[config.mk]
export PLATFORM = asap7
export DESIGN_NAME = mem_ctrl_flat
export DESIGN_NICKNAME = d
export VERILOG_FILES = /design/src/rtl/mem_ctrl_if.sv /design/src/rtl/mem_ctrl.sv /design/src/flat_wrapper.sv
export SDC_FILE = /design/constraint.sdc
export NUM_CORES = 1
export LEC_CHECK = 0
export ABC_AREA = 1
export BUFFER_PORTS_ARGS = -buffer_cell BUFx2_ASAP7_75t_R
export CAP_MARGIN = 20
export CORE_UTILIZATION = 40
export CORNER = BC
export CTS_BUF_LIST = BUFx8_ASAP7_75t_R BUFx16f_ASAP7_75t_R
export DETAILED_ROUTE_END_ITERATION = 10
export PLACE_DENSITY = 0.68
export SLEW_MARGIN = 40
export SYNTH_ARGS = -nofsm -noshare
export SYNTH_HDL_FRONTEND = slang
export SYNTH_SLANG_ARGS = --single-unit
[constraint.sdc]
# times in ps, capacitances in fF
create_clock -name clk -period 180 [get_ports clk]
set_input_delay 27 -clock clk [delete_from_list [all_inputs] [get_ports clk]]
set_output_delay 27 -clock clk [all_outputs]
set_load 5 [all_outputs]
[src/rtl/mem_ctrl_if.sv]
// Bus bundle between the core load/store path, mem_ctrl and the block RAM.
// A request transfers on a rising edge where req_valid && req_ready; rsp_valid is a one-cycle pulse with no back-pressure.
interface mem_ctrl_if #(
  parameter int ADDR_WIDTH = 13,
  parameter int XLEN       = 32
);
  logic                  req_valid;
  logic                  req_ready;
  logic                  req_we;
  logic [XLEN-1:0]       req_addr;
  logic [1:0]            req_size;
  logic                  req_unsigned;
  logic [XLEN-1:0]       req_wdata;
  logic                  rsp_valid;
  logic [XLEN-1:0]       rsp_rdata;
  logic                  rsp_err;
  logic                  mem_rd_n;
  logic [3:0]            mem_we;
  logic [ADDR_WIDTH-1:0] mem_addr;
  logic [XLEN-1:0]       mem_wdata;
  logic [XLEN-1:0]       mem_rdata;

  modport slave (
    input  req_valid, req_we, req_addr, req_size, req_unsigned, req_wdata, mem_rdata,
    output req_ready, rsp_valid, rsp_rdata, rsp_err, mem_rd_n, mem_we, mem_addr, mem_wdata
  );

  modport master (
    output req_valid, req_we, req_addr, req_size, req_unsigned, req_wdata, mem_rdata,
    input  req_ready, rsp_valid, rsp_rdata, rsp_err, mem_rd_n, mem_we, mem_addr, mem_wdata
  );
endinterface

[src/rtl/mem_ctrl.sv]
// Single-outstanding load/store controller for a byte-enabled single-port RAM
// with a one-cycle registered read port; checks alignment/range and extends load data.
module mem_ctrl #(
  parameter int ADDR_WIDTH = 13,
  parameter int XLEN       = 32
) (
  input  logic       clk,
  input  logic       rst_n,
  mem_ctrl_if.slave  bus,
  output logic [1:0] dbg_state_o
);
  typedef enum logic [1:0] {
    IDLE    = 2'd0,
    ISSUE   = 2'd1,
    CAPTURE = 2'd2,
    RESP    = 2'd3
  } state_e;

  state_e                state_q, state_d;
  logic                  we_q;
  logic [1:0]            off_q;
  logic [1:0]            size_q;
  logic                  uns_q;
  logic [3:0]            lanes_q;
  logic [ADDR_WIDTH-1:0] mem_addr_q;
  logic [XLEN-1:0]       mem_wdata_q;
  logic [XLEN-1:0]       rsp_rdata_q, rsp_rdata_d;
  logic                  rsp_err_q, rsp_err_d;

  logic                  accept;
  logic [1:0]            off_a;
  logic                  req_err;
  logic [3:0]            lanes_a;
  logic [XLEN-1:0]       wdata_a;
  logic [XLEN-1:0]       rdata_shift;
  logic [XLEN-1:0]       load_ext;

  assign accept = bus.req_valid && (state_q == IDLE);
  assign off_a  = bus.req_addr[1:0];

  always_comb begin
    req_err = 1'b0;
    lanes_a = 4'b1111;
    wdata_a = bus.req_wdata;
    case (bus.req_size)
      2'b00: begin
        lanes_a = 4'b0001 << off_a;
        wdata_a = {(XLEN/8){bus.req_wdata[7:0]}};
      end
      2'b01: begin
        req_err = off_a[0];
        lanes_a = 4'b0011 << off_a;
        wdata_a = {(XLEN/16){bus.req_wdata[15:0]}};
      end
      2'b10:   req_err = (off_a != 2'b00);
      default: req_err = 1'b1;
    endcase
    // Anything above the RAM's byte span is out of range.
    if ((bus.req_addr >> (ADDR_WIDTH + 2)) != '0) req_err = 1'b1;
  end

  assign rdata_shift = bus.mem_rdata >> {off_q, 3'b000};

  always_comb begin
    load_ext = bus.mem_rdata;
    case (size_q)
      2'b00: load_ext = uns_q ? {{(XLEN-8){1'b0}}, rdata_shift[7:0]}
                              : {{(XLEN-8){rdata_shift[7]}}, rdata_shift[7:0]};
      2'b01: load_ext = uns_q ? {{(XLEN-16){1'b0}}, rdata_shift[15:0]}
                              : {{(XLEN-16){rdata_shift[15]}}, rdata_shift[15:0]};
      default: load_ext = bus.mem_rdata;
    endcase
  end

  always_comb begin
    state_d     = state_q;
    rsp_rdata_d = rsp_rdata_q;
    rsp_err_d   = rsp_err_q;
    case (state_q)
      IDLE: begin
        if (accept) begin
          if (req_err) begin
            state_d     = RESP;
            rsp_rdata_d = '0;
            rsp_err_d   = 1'b1;
          end else begin
            state_d = ISSUE;
          end
        end
      end
      ISSUE: begin
        if (we_q) begin
          state_d     = RESP;
          rsp_rdata_d = '0;
          rsp_err_d   = 1'b0;
        end else begin
          state_d = CAPTURE;
        end
      end
      CAPTURE: begin
        state_d     = RESP;
        rsp_rdata_d = load_ext;
        rsp_err_d   = 1'b0;
      end
      RESP:    state_d = IDLE;
      default: state_d = IDLE;
    endcase
  end

  always_ff @(posedge clk or negedge rst_n) begin
    if (!rst_n) begin
      state_q     <= IDLE;
      we_q        <= 1'b0;
      off_q       <= 2'b00;
      size_q      <= 2'b00;
      uns_q       <= 1'b0;
      lanes_q     <= 4'b0000;
      mem_addr_q  <= '0;
      mem_wdata_q <= '0;
      rsp_rdata_q <= '0;
      rsp_err_q   <= 1'b0;
    end else begin
      state_q     <= state_d;
      rsp_rdata_q <= rsp_rdata_d;
      rsp_err_q   <= rsp_err_d;
      if (accept) begin
        we_q        <= bus.req_we;
        off_q       <= off_a;
        size_q      <= bus.req_size;
        uns_q       <= bus.req_unsigned;
        lanes_q     <= lanes_a;
        mem_addr_q  <= bus.req_addr[ADDR_WIDTH+1:2];
        mem_wdata_q <= wdata_a;
      end
    end
  end

  // Strobes decode straight from state_q so an async reset drops them at once.
  assign bus.req_ready = (state_q == IDLE);
  assign bus.rsp_valid = (state_q == RESP);
  assign bus.rsp_rdata = rsp_rdata_q;
  assign bus.rsp_err   = rsp_err_q;
  assign bus.mem_rd_n  = !((state_q == ISSUE) && !we_q);
  assign bus.mem_we    = ((state_q == ISSUE) && we_q) ? lanes_q : 4'b0000;
  assign bus.mem_addr  = mem_addr_q;
  assign bus.mem_wdata = mem_wdata_q;
  assign dbg_state_o   = state_q;
endmodule

[src/flat_wrapper.sv]
// flat-port wrapper written by rule: the top's interface ports become plain ports
module mem_ctrl_flat 
#(
  parameter int ADDR_WIDTH = 13,
  parameter int XLEN       = 32
)
  (clk, rst_n, dbg_state_o, bus_req_valid, bus_req_we, bus_req_addr, bus_req_size, bus_req_unsigned, bus_req_wdata, bus_mem_rdata, bus_req_ready, bus_rsp_valid, bus_rsp_rdata, bus_rsp_err, bus_mem_rd_n, bus_mem_we, bus_mem_addr, bus_mem_wdata);
  mem_ctrl_if #(.ADDR_WIDTH(ADDR_WIDTH), .XLEN(XLEN)) bus_i ();
  input  logic clk;
  input  logic rst_n;
  output logic [1:0] dbg_state_o;
  input wire logic [$bits(bus_i.req_valid)-1:0] bus_req_valid;
  input wire logic [$bits(bus_i.req_we)-1:0] bus_req_we;
  input wire logic [$bits(bus_i.req_addr)-1:0] bus_req_addr;
  input wire logic [$bits(bus_i.req_size)-1:0] bus_req_size;
  input wire logic [$bits(bus_i.req_unsigned)-1:0] bus_req_unsigned;
  input wire logic [$bits(bus_i.req_wdata)-1:0] bus_req_wdata;
  input wire logic [$bits(bus_i.mem_rdata)-1:0] bus_mem_rdata;
  output wire logic [$bits(bus_i.req_ready)-1:0] bus_req_ready;
  output wire logic [$bits(bus_i.rsp_valid)-1:0] bus_rsp_valid;
  output wire logic [$bits(bus_i.rsp_rdata)-1:0] bus_rsp_rdata;
  output wire logic [$bits(bus_i.rsp_err)-1:0] bus_rsp_err;
  output wire logic [$bits(bus_i.mem_rd_n)-1:0] bus_mem_rd_n;
  output wire logic [$bits(bus_i.mem_we)-1:0] bus_mem_we;
  output wire logic [$bits(bus_i.mem_addr)-1:0] bus_mem_addr;
  output wire logic [$bits(bus_i.mem_wdata)-1:0] bus_mem_wdata;
  assign bus_i.req_valid = bus_req_valid;
  assign bus_i.req_we = bus_req_we;
  assign bus_i.req_addr = bus_req_addr;
  assign bus_i.req_size = bus_req_size;
  assign bus_i.req_unsigned = bus_req_unsigned;
  assign bus_i.req_wdata = bus_req_wdata;
  assign bus_i.mem_rdata = bus_mem_rdata;
  assign bus_req_ready = bus_i.req_ready;
  assign bus_rsp_valid = bus_i.rsp_valid;
  assign bus_rsp_rdata = bus_i.rsp_rdata;
  assign bus_rsp_err = bus_i.rsp_err;
  assign bus_mem_rd_n = bus_i.mem_rd_n;
  assign bus_mem_we = bus_i.mem_we;
  assign bus_mem_addr = bus_i.mem_addr;
  assign bus_mem_wdata = bus_i.mem_wdata;
  mem_ctrl #(.ADDR_WIDTH(ADDR_WIDTH), .XLEN(XLEN)) u_core (.clk(clk), .rst_n(rst_n), .bus(bus_i), .dbg_state_o(dbg_state_o));
endmodule
==> qor.yml, run 1 <==
status: "finished with violations"
violations: "setup timing"
clock_sinks: 90
finalSetupViolations: 31
routed-wl-m3_um: 930
gr-usage-all-layers: 0.0924
clk_latency_ps: 42
dr_wl_m4_um: 219
r2r_slack_ps: -16
p_switching_mw: 2.46
synth_area_um2: 78.7
place.gp.congestion: 0.583
min_from: "bus_req_wdata[11]"
syn_area_per_cell_um2: 0.131
overflow: 0
crit_type: "register to primary output"
clkSlewWorstSetupHoldPaths_ps: 15
cts.htree.levels: 3
hold_viol: 0
root_buffer: "BUFx8"
grt_max_degree: 35
wl_m2_um: 693
slew_headroom: 0.782
grt_setup_unrepaired: "yes"
ys_seq_area_frac: 0.433
wl_um: 1930
post-route-min-period_ps: 201
max_slew.worst_pin.slew_ps: 69.7
die_area_um2: 257
hold_end: "u_core.bus.mem_wdata[11]"
cts_tree: "built"
timing.hold.ws_ps: 1.86
placed_cell_area_um2: 102
power_frac_clock: 0.112
die_x_um: 16.0
vias: 6464
synth_cells: 601
start_util: 0.409
antenna_left: 0
rr_startpoint: "u_core.dbg_state_o[1]"
netSwitchingFraction: 0.467
drc: 0
p_comb_frac: 0.626
area_delta_synth_final_pct: 40.4
ys_types: 26
core_um2: 193
design_area_um2: 110
hold_path.class: "input pin to register"
vdd_ir_drop_max_mv: 13.4
r2r_cells: 10
cp.required_ps: 153
synth-seq-cells: 90
fmax_mhz: 4970
final_net_count: 1055
crit_path_end_kind: "primary output"
crit_arrival_ps: 174
start_kind: "register"
diodes: 0
die_y_um: 16.0
grt_pass1_vias: 6217
cts_buffers: 9
setup_slack_ps: -21.2
rows: 51
drv_slew: 0
crit_fanout: 4
drt_iter0_markers: 128
timing.rr.end: "u_core.bus.rsp_rdata[28]"
drive_above_1_share: 0.373
dr.pass1.iters: 4
place_hpwl_um: 1490
power.density_nw_per_um2: 47700
period_share: 1.12
viasPerCell: 6.10
leakagePower_nw: 55.4
port_buffers: 189
internal_power_mw: 2.81
pin_count: 190
drv_cap: 0
hold-path-cell-count: 3
grt_pass1_wl_um: 3060
yosysWarnings: 1
routedWlPerCell_um: 1.82
fin_worst_skew_ps: 2.40
fin_util: 0.574
ctsLongestPathBuffers: 2
seqPwrFrac: 0.262
==> layout make-up <==
type	count	area (um^2)
fillers	1098	82.1
tie cells	90	3.94
flip-flops and latches	90	34.1
clock inverters	6	1.09
inverters	126	5.70
multi-input cells	356	37.6
well taps	102	2.97
repair buffers	278	23.2
clock buffers	10	1.75
repair inverters	1	0.102
==> registers in the layout (all words and copies together) (netlist names) <==
register,flops
u_core.size_q,2
u_core.bus.rsp_rdata,32
u_core.we_q,1
u_core.bus.mem_wdata,32
u_core.bus.mem_addr,13
u_core.off_q,2
u_core.bus.rsp_err,1
u_core.lanes_q,4
u_core.dbg_state_o,2
u_core.uns_q,1
==> timing repair <==
| item | in CTS | in global routing |
|---|---|---|
| gates resized for setup | 39 | 20 |
| hold endpoints to repair | 32 | 0 |
| hold buffers | 34 | 0 |
| pin swaps | 26 | 3 |
| cloned | 3 | 1 |
| setup buffers | 9 | 4 |
| setup endpoints to repair | 70 | 57 |
==> per-stage QoR <==
stage	cells	setup WS [ps]	power [mW]	setup TNS (ps)
final	1059	-21.2	5.27	-411
after global routing	1059	-28.5	5.45	-599
after CTS	1055	-20.6	5.19	-337
after detailed placement	993	-13.6	4.36	-380
after global placement	993	-11.4	4.35	-310
after floorplan	690	-24.3	3.63	-677
==> critical path: stages (launching register included) <==
cell,delay (ps)
DFFASRHQNx1,43
BUFx3,18
INVx3,7
NOR2x2,9
NAND2x2,10
BUFx6f,15
NOR2x1,9
BUFx3,19
==> logic make-up after synthesis <==
logic type,share of synthesized area
flip-flops,0.433
other,0.000556
buffers and inverters,0.101
AND/OR/NAND/NOR,0.230
AO/OA/AOI/OAI,0.235
==> power by group through the flow <==
stage / Clock [mW] / Combinational [mW] / Sequential (mW)
detailed placement: 0 / 2.96 / 1.41
CTS: 0.595 / 3.21 / 1.38
finish: 0.591 / 3.30 / 1.38
global route: 0.620 / 3.44 / 1.40
floorplan: 0 / 2.26 / 1.38
global placement: 0 / 2.95 / 1.40
==> placed cells by master, fill, tap and decap left out, types with 6 or more instances in the layout <==
| cell type | instances |
|---|---|
| INVx1 | 118 |
| AND2x2 | 7 |
| AO21x1 | 33 |
| TIEHIx1 | 90 |
| OA21x2 | 18 |
| AO221x1 | 8 |
| BUFx8 | 10 |
| DFFASRHQNx1 | 90 |
| BUFx2 | 215 |
| NAND2x2 | 23 |
| BUFx6f | 22 |
| NAND2x1 | 62 |
| NOR2x1 | 76 |
| AOI22x1 | 27 |
| AO22x1 | 7 |
| OAI22x1 | 7 |
| INVx2 | 6 |
| OAI21x1 | 47 |
| BUFx3 | 36 |
| AOI21x1 | 10 |
| AND3x1 | 22 |
==> per-layer routing <==
metal  GRT usage  up-vias  part of all wire
M7             0        -                 0
M6             0        0                 0
M5        0.0301        0             0.044
M4        0.0399       88              0.11
M3         0.184      404              0.48
M2         0.198     3469              0.36
M1             -     2503                 -
==> Yosys cell counts, drive strengths merged <==
cell	n	area, um^2
AND2	7	0.612
AND3	22	1.92
AO21	34	2.99
AO22	7	0.919
AO221	8	1.17
AOI21	10	1.17
AOI22	27	3.94
BUF	28	2.36
DFFASRHQN	90	34.1
INV	126	5.60
NAND2	85	7.84
NAND3	1	0.160
NOR2	80	7.12
NOR3	2	0.321
OA21	18	1.84
OAI21	47	5.48
OAI22	7	1.02
OR2	1	0.0875
TIEHI	1	0.0437
==> how the worst max path moves through the flow <==
stage                           from                        to  cells after the start  slack [ps]
6_report       u_core.dbg_state_o[1]             bus_mem_we[1]                      7         -21
5_1_grt        u_core.dbg_state_o[1]             bus_mem_we[1]                      7         -29
4_1_cts        u_core.dbg_state_o[1]             bus_mem_we[1]                      7         -21
3_5_place_dp   u_core.dbg_state_o[0]  u_core.bus.mem_wdata[11]                      6         -14
3_3_place_gp   u_core.dbg_state_o[0]  u_core.bus.mem_wdata[14]                      6         -11
2_1_floorplan  u_core.dbg_state_o[1]  u_core.bus.rsp_rdata[19]                      9         -24
No activity file was read; power rests on OpenSTA's default activity.
==> run 2, diff against run 1 <==
--- a/config.mk
+++ b/config.mk
@@ -8,11 +8,13 @@
 export ABC_AREA = 1
 export BUFFER_PORTS_ARGS = -buffer_cell BUFx2_ASAP7_75t_R
 export CAP_MARGIN = 20
-export CORE_UTILIZATION = 40
+export CELL_PAD_IN_SITES_DETAIL_PLACEMENT = 1
+export CELL_PAD_IN_SITES_GLOBAL_PLACEMENT = 1
+export CORE_UTILIZATION = 37
 export CORNER = BC
 export CTS_BUF_LIST = BUFx8_ASAP7_75t_R BUFx16f_ASAP7_75t_R
 export DETAILED_ROUTE_END_ITERATION = 10
-export PLACE_DENSITY = 0.68
+export PLACE_DENSITY_LB_ADDON = 0.1
 export SLEW_MARGIN = 40
 export SYNTH_ARGS = -nofsm -noshare
 export SYNTH_HDL_FRONTEND = slang
==> constraint.sdc (replaced) <==
# times in ps, capacitances in fF
create_clock -name clk -period 180 [get_ports clk]
set_input_delay 27 -clock clk [delete_from_list [all_inputs] [get_ports clk]]
set_output_delay 27 -clock clk [all_outputs]
set_load 10 [all_outputs]
==> run 2 against run 1 <==
  * The run still ends with setup timing unresolved
  * Combinational power increased by 17%
  * Final area barely moved
  * Wire length up 12%
  * Highest routed layer unchanged
  * Sequential power barely moved
  * Sequential cell count unchanged
  * Worst hold slack gained 0.50 ps
  * Register-to-register slack got worse by 4 ps
  * Clock power is 2% lower
  * Clock-buffer cell count stayed put
  * First-iteration DRC count shrank 19%
  * Setup slack lost 6.9 ps
==> qor.yml, run 2 (synthesized netlist as in run 1, its figures left out) <==
grt_setup_unrepaired: "yes"
drt_iter0_markers: 104
die_y_um: 16.6
max_slew.worst_pin.slew_ps: 71.1
pin_count: 190
die_x_um: 16.6
rows: 53
power.density_nw_per_um2: 52700
finalSetupViolations: 41
status: "finished with violations"
hold_viol: 0
viasPerCell: 6.10
crit_type: "register to primary output"
vdd_ir_drop_max_mv: 12.7
grt_pass1_vias: 6854
start_kind: "register"
vias: 6475
cts_buffers: 9
slew_headroom: 0.778
fin_worst_skew_ps: 2.91
crit_path_end_kind: "primary output"
final_cells: 1062
violations: "setup timing"
gr-usage-all-layers: 0.0968
antenna_left: 0
start_util: 0.379
cts.htree.levels: 3
drv_slew: 0
fmax_mhz: 4810
ctsLongestPathBuffers: 2
place_hpwl_um: 1720
drc: 0
die_area_um2: 275
power_mw: 5.82
cts_tree: "built"
nFillCells: 1575
multi_input_area_um2: 38.0
tns_ps: -649
area_delta_synth_final_pct: 40.5
grt_max_degree: 38
dr.pass1.iters: 4
drv_cap: 0
port_buffers: 189
period_share: 1.16
leakagePower_nw: 55.9
routedWlPerCell_um: 2.04
place.gp.congestion: 0.577
drive_above_1_share: 0.378
root_buffer: "BUFx8"
overflow: 0
clk_latency_ps: 42
clock_sinks: 90
grt_pass1_wl_um: 3410
post-route-min-period_ps: 208
crit_arrival_ps: 181
final_common_cell: "BUFx2"
hold_path.class: "input pin to register"
wl_um: 2170
final_cell_mix: "212 x BUFx2, 119 x INVx1, 90 x DFFASRHQNx1, 90 x TIEHIx1, 73 x NOR2x1"
clkSlewWorstSetupHoldPaths_ps: 15
diodes: 0
placedCellCount: 1004
ff_latch_area_um2: 34.1
setup_slack_ps: -28.1
crit_fanout: 4
final_net_count: 1054
cp.required_ps: 153
core_um2: 208
run 2: cell types whose count changed in the layout (fill, tap and decap cells not counted), sizes merged:
cell and change:
INV +1, BUF -1, CKINVDC -1
run 2: timing repair:
action	in CTS	in global routing
endpoints found under the hold margin	29	0
resized for setup	53	19
setup buffers	5	4
hold buffers	31	0
cloned	2	1
pin swaps	1	7
endpoints found under the setup margin	73	61
run 2: cell type report:
type,instances,share of cell area
tie,90,0.0356
clock inverter,6,0.00725
sequential,90,0.309
inverter,126,0.0517
clock buffer,10,0.0158
tap,106,0.0280
timing repair inverter,1,0.000923
timing repair buffer,277,0.209
multi-input combinational,356,0.344
run 2: stage by stage:
step / area, um^2 / hold WS, ps / worst slack [ps] / util
2_1_floorplan: 82.7 / 10.1 / -32.1 / -
3_3_place_gp: 102 / 31.5 / -9.37 / 0.491
3_5_place_dp: 102 / 31.5 / -14.8 / 0.491
4_1_cts: 109 / 0.126 / -27.6 / 0.526
5_1_grt: 111 / 0.316 / -36.1 / 0.532
6_report: 111 / 2.36 / -28.1 / 0.532
run 2: metal layers:
| layer | vias up | track usage | wire length, um |
|---|---|---|---|
| M6 | 0 | 0 | 0 |
| M3 | 371 | 0.215 | 1140 |
| M1 | 2501 | - | - |
| M2 | 3481 | 0.185 | 730 |
| M5 | 0 | 0.0323 | 106 |
| M7 | - | 0 | 0 |
| M4 | 122 | 0.0363 | 194 |
run 2: power breakdown:
group          switching [mW]  leakage [nW]  internal (mW)
Sequential              0.189          10.3           1.20
Clock                   0.301          1.98          0.277
Combinational            2.55          43.6           1.31
Total                    3.04          55.9           2.78
run 2: worst paths after layout:
check | from | to | slack (ps) | cells after the start
max reg2reg | u_core.dbg_state_o[0] | u_core.bus.rsp_rdata[12] | -20 | 9
min in group asynchronous | rst_n | u_core.bus.rsp_rdata[28] | 11 | 3
min reg2reg | u_core.bus.rsp_rdata[5] | u_core.bus.rsp_rdata[5] | 38 | 1
max | u_core.dbg_state_o[1] | bus_mem_we[0] | -28 | 7
min | bus_req_wdata[13] | u_core.bus.mem_wdata[13] | 2 | 3
max in group asynchronous | rst_n | u_core.bus.rsp_rdata[15] | 141 | 3
run 2: critical path, stage by stage, from the launching register on:
cell	delay, ps
DFFASRHQNx1	45
BUFx3	19
INVx3	7
NOR2x2	10
NAND2x2	10
BUFx6f	17
NOR2x2	9
BUFx6f	18
==> run 3, diff against run 2 <==
--- a/config.mk
+++ b/config.mk
@@ -10,11 +10,13 @@
 export CAP_MARGIN = 20
 export CELL_PAD_IN_SITES_DETAIL_PLACEMENT = 1
 export CELL_PAD_IN_SITES_GLOBAL_PLACEMENT = 1
+export CORE_MARGIN = 2.5
 export CORE_UTILIZATION = 37
 export CORNER = BC
 export CTS_BUF_LIST = BUFx8_ASAP7_75t_R BUFx16f_ASAP7_75t_R
 export DETAILED_ROUTE_END_ITERATION = 10
 export PLACE_DENSITY_LB_ADDON = 0.1
+export RECOVER_POWER = 25
 export SLEW_MARGIN = 40
 export SYNTH_ARGS = -nofsm -noshare
 export SYNTH_HDL_FRONTEND = slang
==> constraint.sdc (replaced) <==
# times in ps, capacitances in fF
create_clock -name clk -period 190 [get_ports clk]
set_input_delay 28.5 -clock clk [delete_from_list [all_inputs] [get_ports clk]]
set_output_delay 28.5 -clock clk [all_outputs]
set_load 10 [all_outputs]
==> run 3 against run 2 <==
  * The flow still finishes with violations (setup timing)
  * Critical path depth fell by 1
  * Combinational power fell by 8.0%
  * Total power fell by 7.8%
  * Die area rose by 39%
  * Clock skew fell by 0.86 ps
  * Sequential share of layout area rose by 0.85 points
  * Via count fell by 0.14%
  * Wire length rose by 11%
  * Setup slack improved by 10 ps
  * Utilization fell by 1.4 points
  * Largest power group unchanged
==> qor.yml, run 3 (synthesized netlist as in run 1, its figures left out) <==
vdd_ir_drop_max_mv: 11.7
p_comb_frac: 0.661
pin_count: 190
vias: 6466
max_slew.worst_pin.slew_ps: 85.6
die_y_um: 19.6
ctsLongestPathBuffers: 2
routedWlPerCell_um: 2.31
grt_setup_unrepaired: "yes"
power_frac_clock: 0.094
cp.required_ps: 162
start_kind: "register"
rows: 53
final_net_count: 1033
fin_util: 0.518
crit_type: "register to primary output"
tns_ps: -250
crit_fanout: 4
drive_above_1_share: 0.365
start_util: 0.379
gr-usage-all-layers: 0.0755
grt_pass1_wl_um: 3640
drv_cap: 0
grt_max_degree: 28
endpoint: "bus_mem_we[2]"
finalSetupViolations: 39
die_x_um: 19.6
clock_sinks: 90
placedCellCount: 988
worstPathCellList: "BUFx3 > NOR2x2 > NAND2x2 > BUFx6f > NOR2x1 > BUFx6f"
netSwitchingFraction: 0.533
final_common_cell: "BUFx2"
root_buffer: "BUFx8"
power.density_nw_per_um2: 49900
period_share: 1.09
crit_family: "buffers and inverters"
r2r_cells: 9
clkSlewWorstSetupHoldPaths_ps: 15
timing.hold.ws_ps: 2.33
cts_buffers: 9
viasPerCell: 6.21
diodes: 0
p_switching_mw: 2.86
design_area_um2: 108
place.gp.congestion: 0.572
cts.htree.levels: 3
grt_pass1_vias: 6654
cts_tree: "built"
critical_path_buf_inv_count: 3
clk_latency_ps: 42
violations: "setup timing"
internal_power_mw: 2.51
fin_worst_skew_ps: 2.05
hold_viol: 0
critPathSlowestCell: "DFFASRHQNx1"
port_buffers: 189
hold_path.class: "input pin to register"
crit_path_end_kind: "primary output"
drv_slew: 0
place_hpwl_um: 1960
leakagePower_nw: 53.0
path_depth: 6
crit_arrival_ps: 179
setup_slack_ps: -17.6
r2r_slack_ps: -9
drc: 0
dr.pass1.iters: 4
timing.rr.end: "u_core.bus.rsp_rdata[18]"
slew_headroom: 0.733
drt_iter0_markers: 85
core_um2: 208
post-route-min-period_ps: 208
startpoint: "u_core.dbg_state_o[0]"
antenna_left: 0
seqPwrFrac: 0.245
rr_startpoint: "u_core.dbg_state_o[0]"
area_delta_synth_final_pct: 36.7
status: "finished with violations"
overflow: 0
nFillCells: 1520
cpMostUsedCell: "BUFx6f"
die_area_um2: 384
final_cells: 1041
slowest_delay_ps: 50
placed_cell_area_um2: 100
wl_um: 2410
fmax_mhz: 4820
final_cell_mix: "212 x BUFx2, 119 x INVx1, 90 x DFFASRHQNx1, 90 x TIEHIx1, 76 x NOR2x1"
[run 3: power by group through the flow]
stage | sequential (mW) | clock, mW | combinational, mW
6_report | 1.32 | 0.506 | 3.55
5_1_grt | 1.33 | 0.536 | 3.69
4_1_cts | 1.32 | 0.513 | 3.46
3_5_place_dp | 1.33 | 0 | 3.33
3_3_place_gp | 1.33 | 0 | 3.30
2_1_floorplan | 1.31 | 0 | 2.66
[run 3: final cells by class]
cell class                 instances  area, um^2  share of cell area
tie                               90        3.94              0.0366
timing repair inverter             1       0.102            0.000949
timing repair buffer             256        20.4               0.189
sequential                        90        34.1               0.317
inverter                         126        5.70              0.0530
multi-input combinational        356        38.2               0.355
clock inverter                     7       0.525             0.00488
tap                              106        3.09              0.0287
clock buffer                       9        1.57              0.0146
[run 3: worst min-delay path by stage]
stage	start	to	slack [ps]	cells past startpoint
floorplan	rst_n	u_core.bus.mem_addr[0]	12	0
detailed placement	u_core.bus.rsp_rdata[5]	u_core.bus.rsp_rdata[5]	38	1
global placement	u_core.bus.rsp_rdata[6]	u_core.bus.rsp_rdata[6]	38	1
global route	bus_req_wdata[14]	u_core.bus.mem_wdata[14]	0.4	3
finish	bus_req_wdata[14]	u_core.bus.mem_wdata[14]	2	3
CTS	bus_req_wdata[12]	u_core.bus.mem_wdata[28]	0.07	3
[run 3: tightest hold or removal path, stage by stage]
cell and delay, ps:
BUFx2 12, NAND2x1 9, AOI22x1 7
[run 3: stage by stage]
stage	total power, mW	setup slack (ps)
global placement	4.63	4.72
global route	5.56	-23.0
CTS	5.29	-18.7
floorplan	3.96	-22.1
finish	5.37	-17.6
detailed placement	4.66	-0.300
[run 3: timing repair]
item                                    in CTS  in global routing
resized for setup                           39                 28
pin swaps                                    2                 10
cloned                                       2                  0
setup buffers                                3                  5
endpoints found under the hold margin       31                  2
endpoints found under the setup margin      18                 47
hold buffers                                25                  2
[run 3: routing by layer]
| metal | vias up | share of wire | track usage | wire (um) |
|---|---|---|---|---|
| M1 | 2459 | - | - | - |
| M2 | 3518 | 0.31 | 0.131 | 740 |
| M3 | 369 | 0.49 | 0.153 | 1170 |
| M4 | 120 | 0.13 | 0.0511 | 318 |
| M5 | 0 | 0.074 | 0.0376 | 177 |
| M6 | 0 | 0 | 0 | 0 |
| M7 | - | 0 | 0 | 0 |
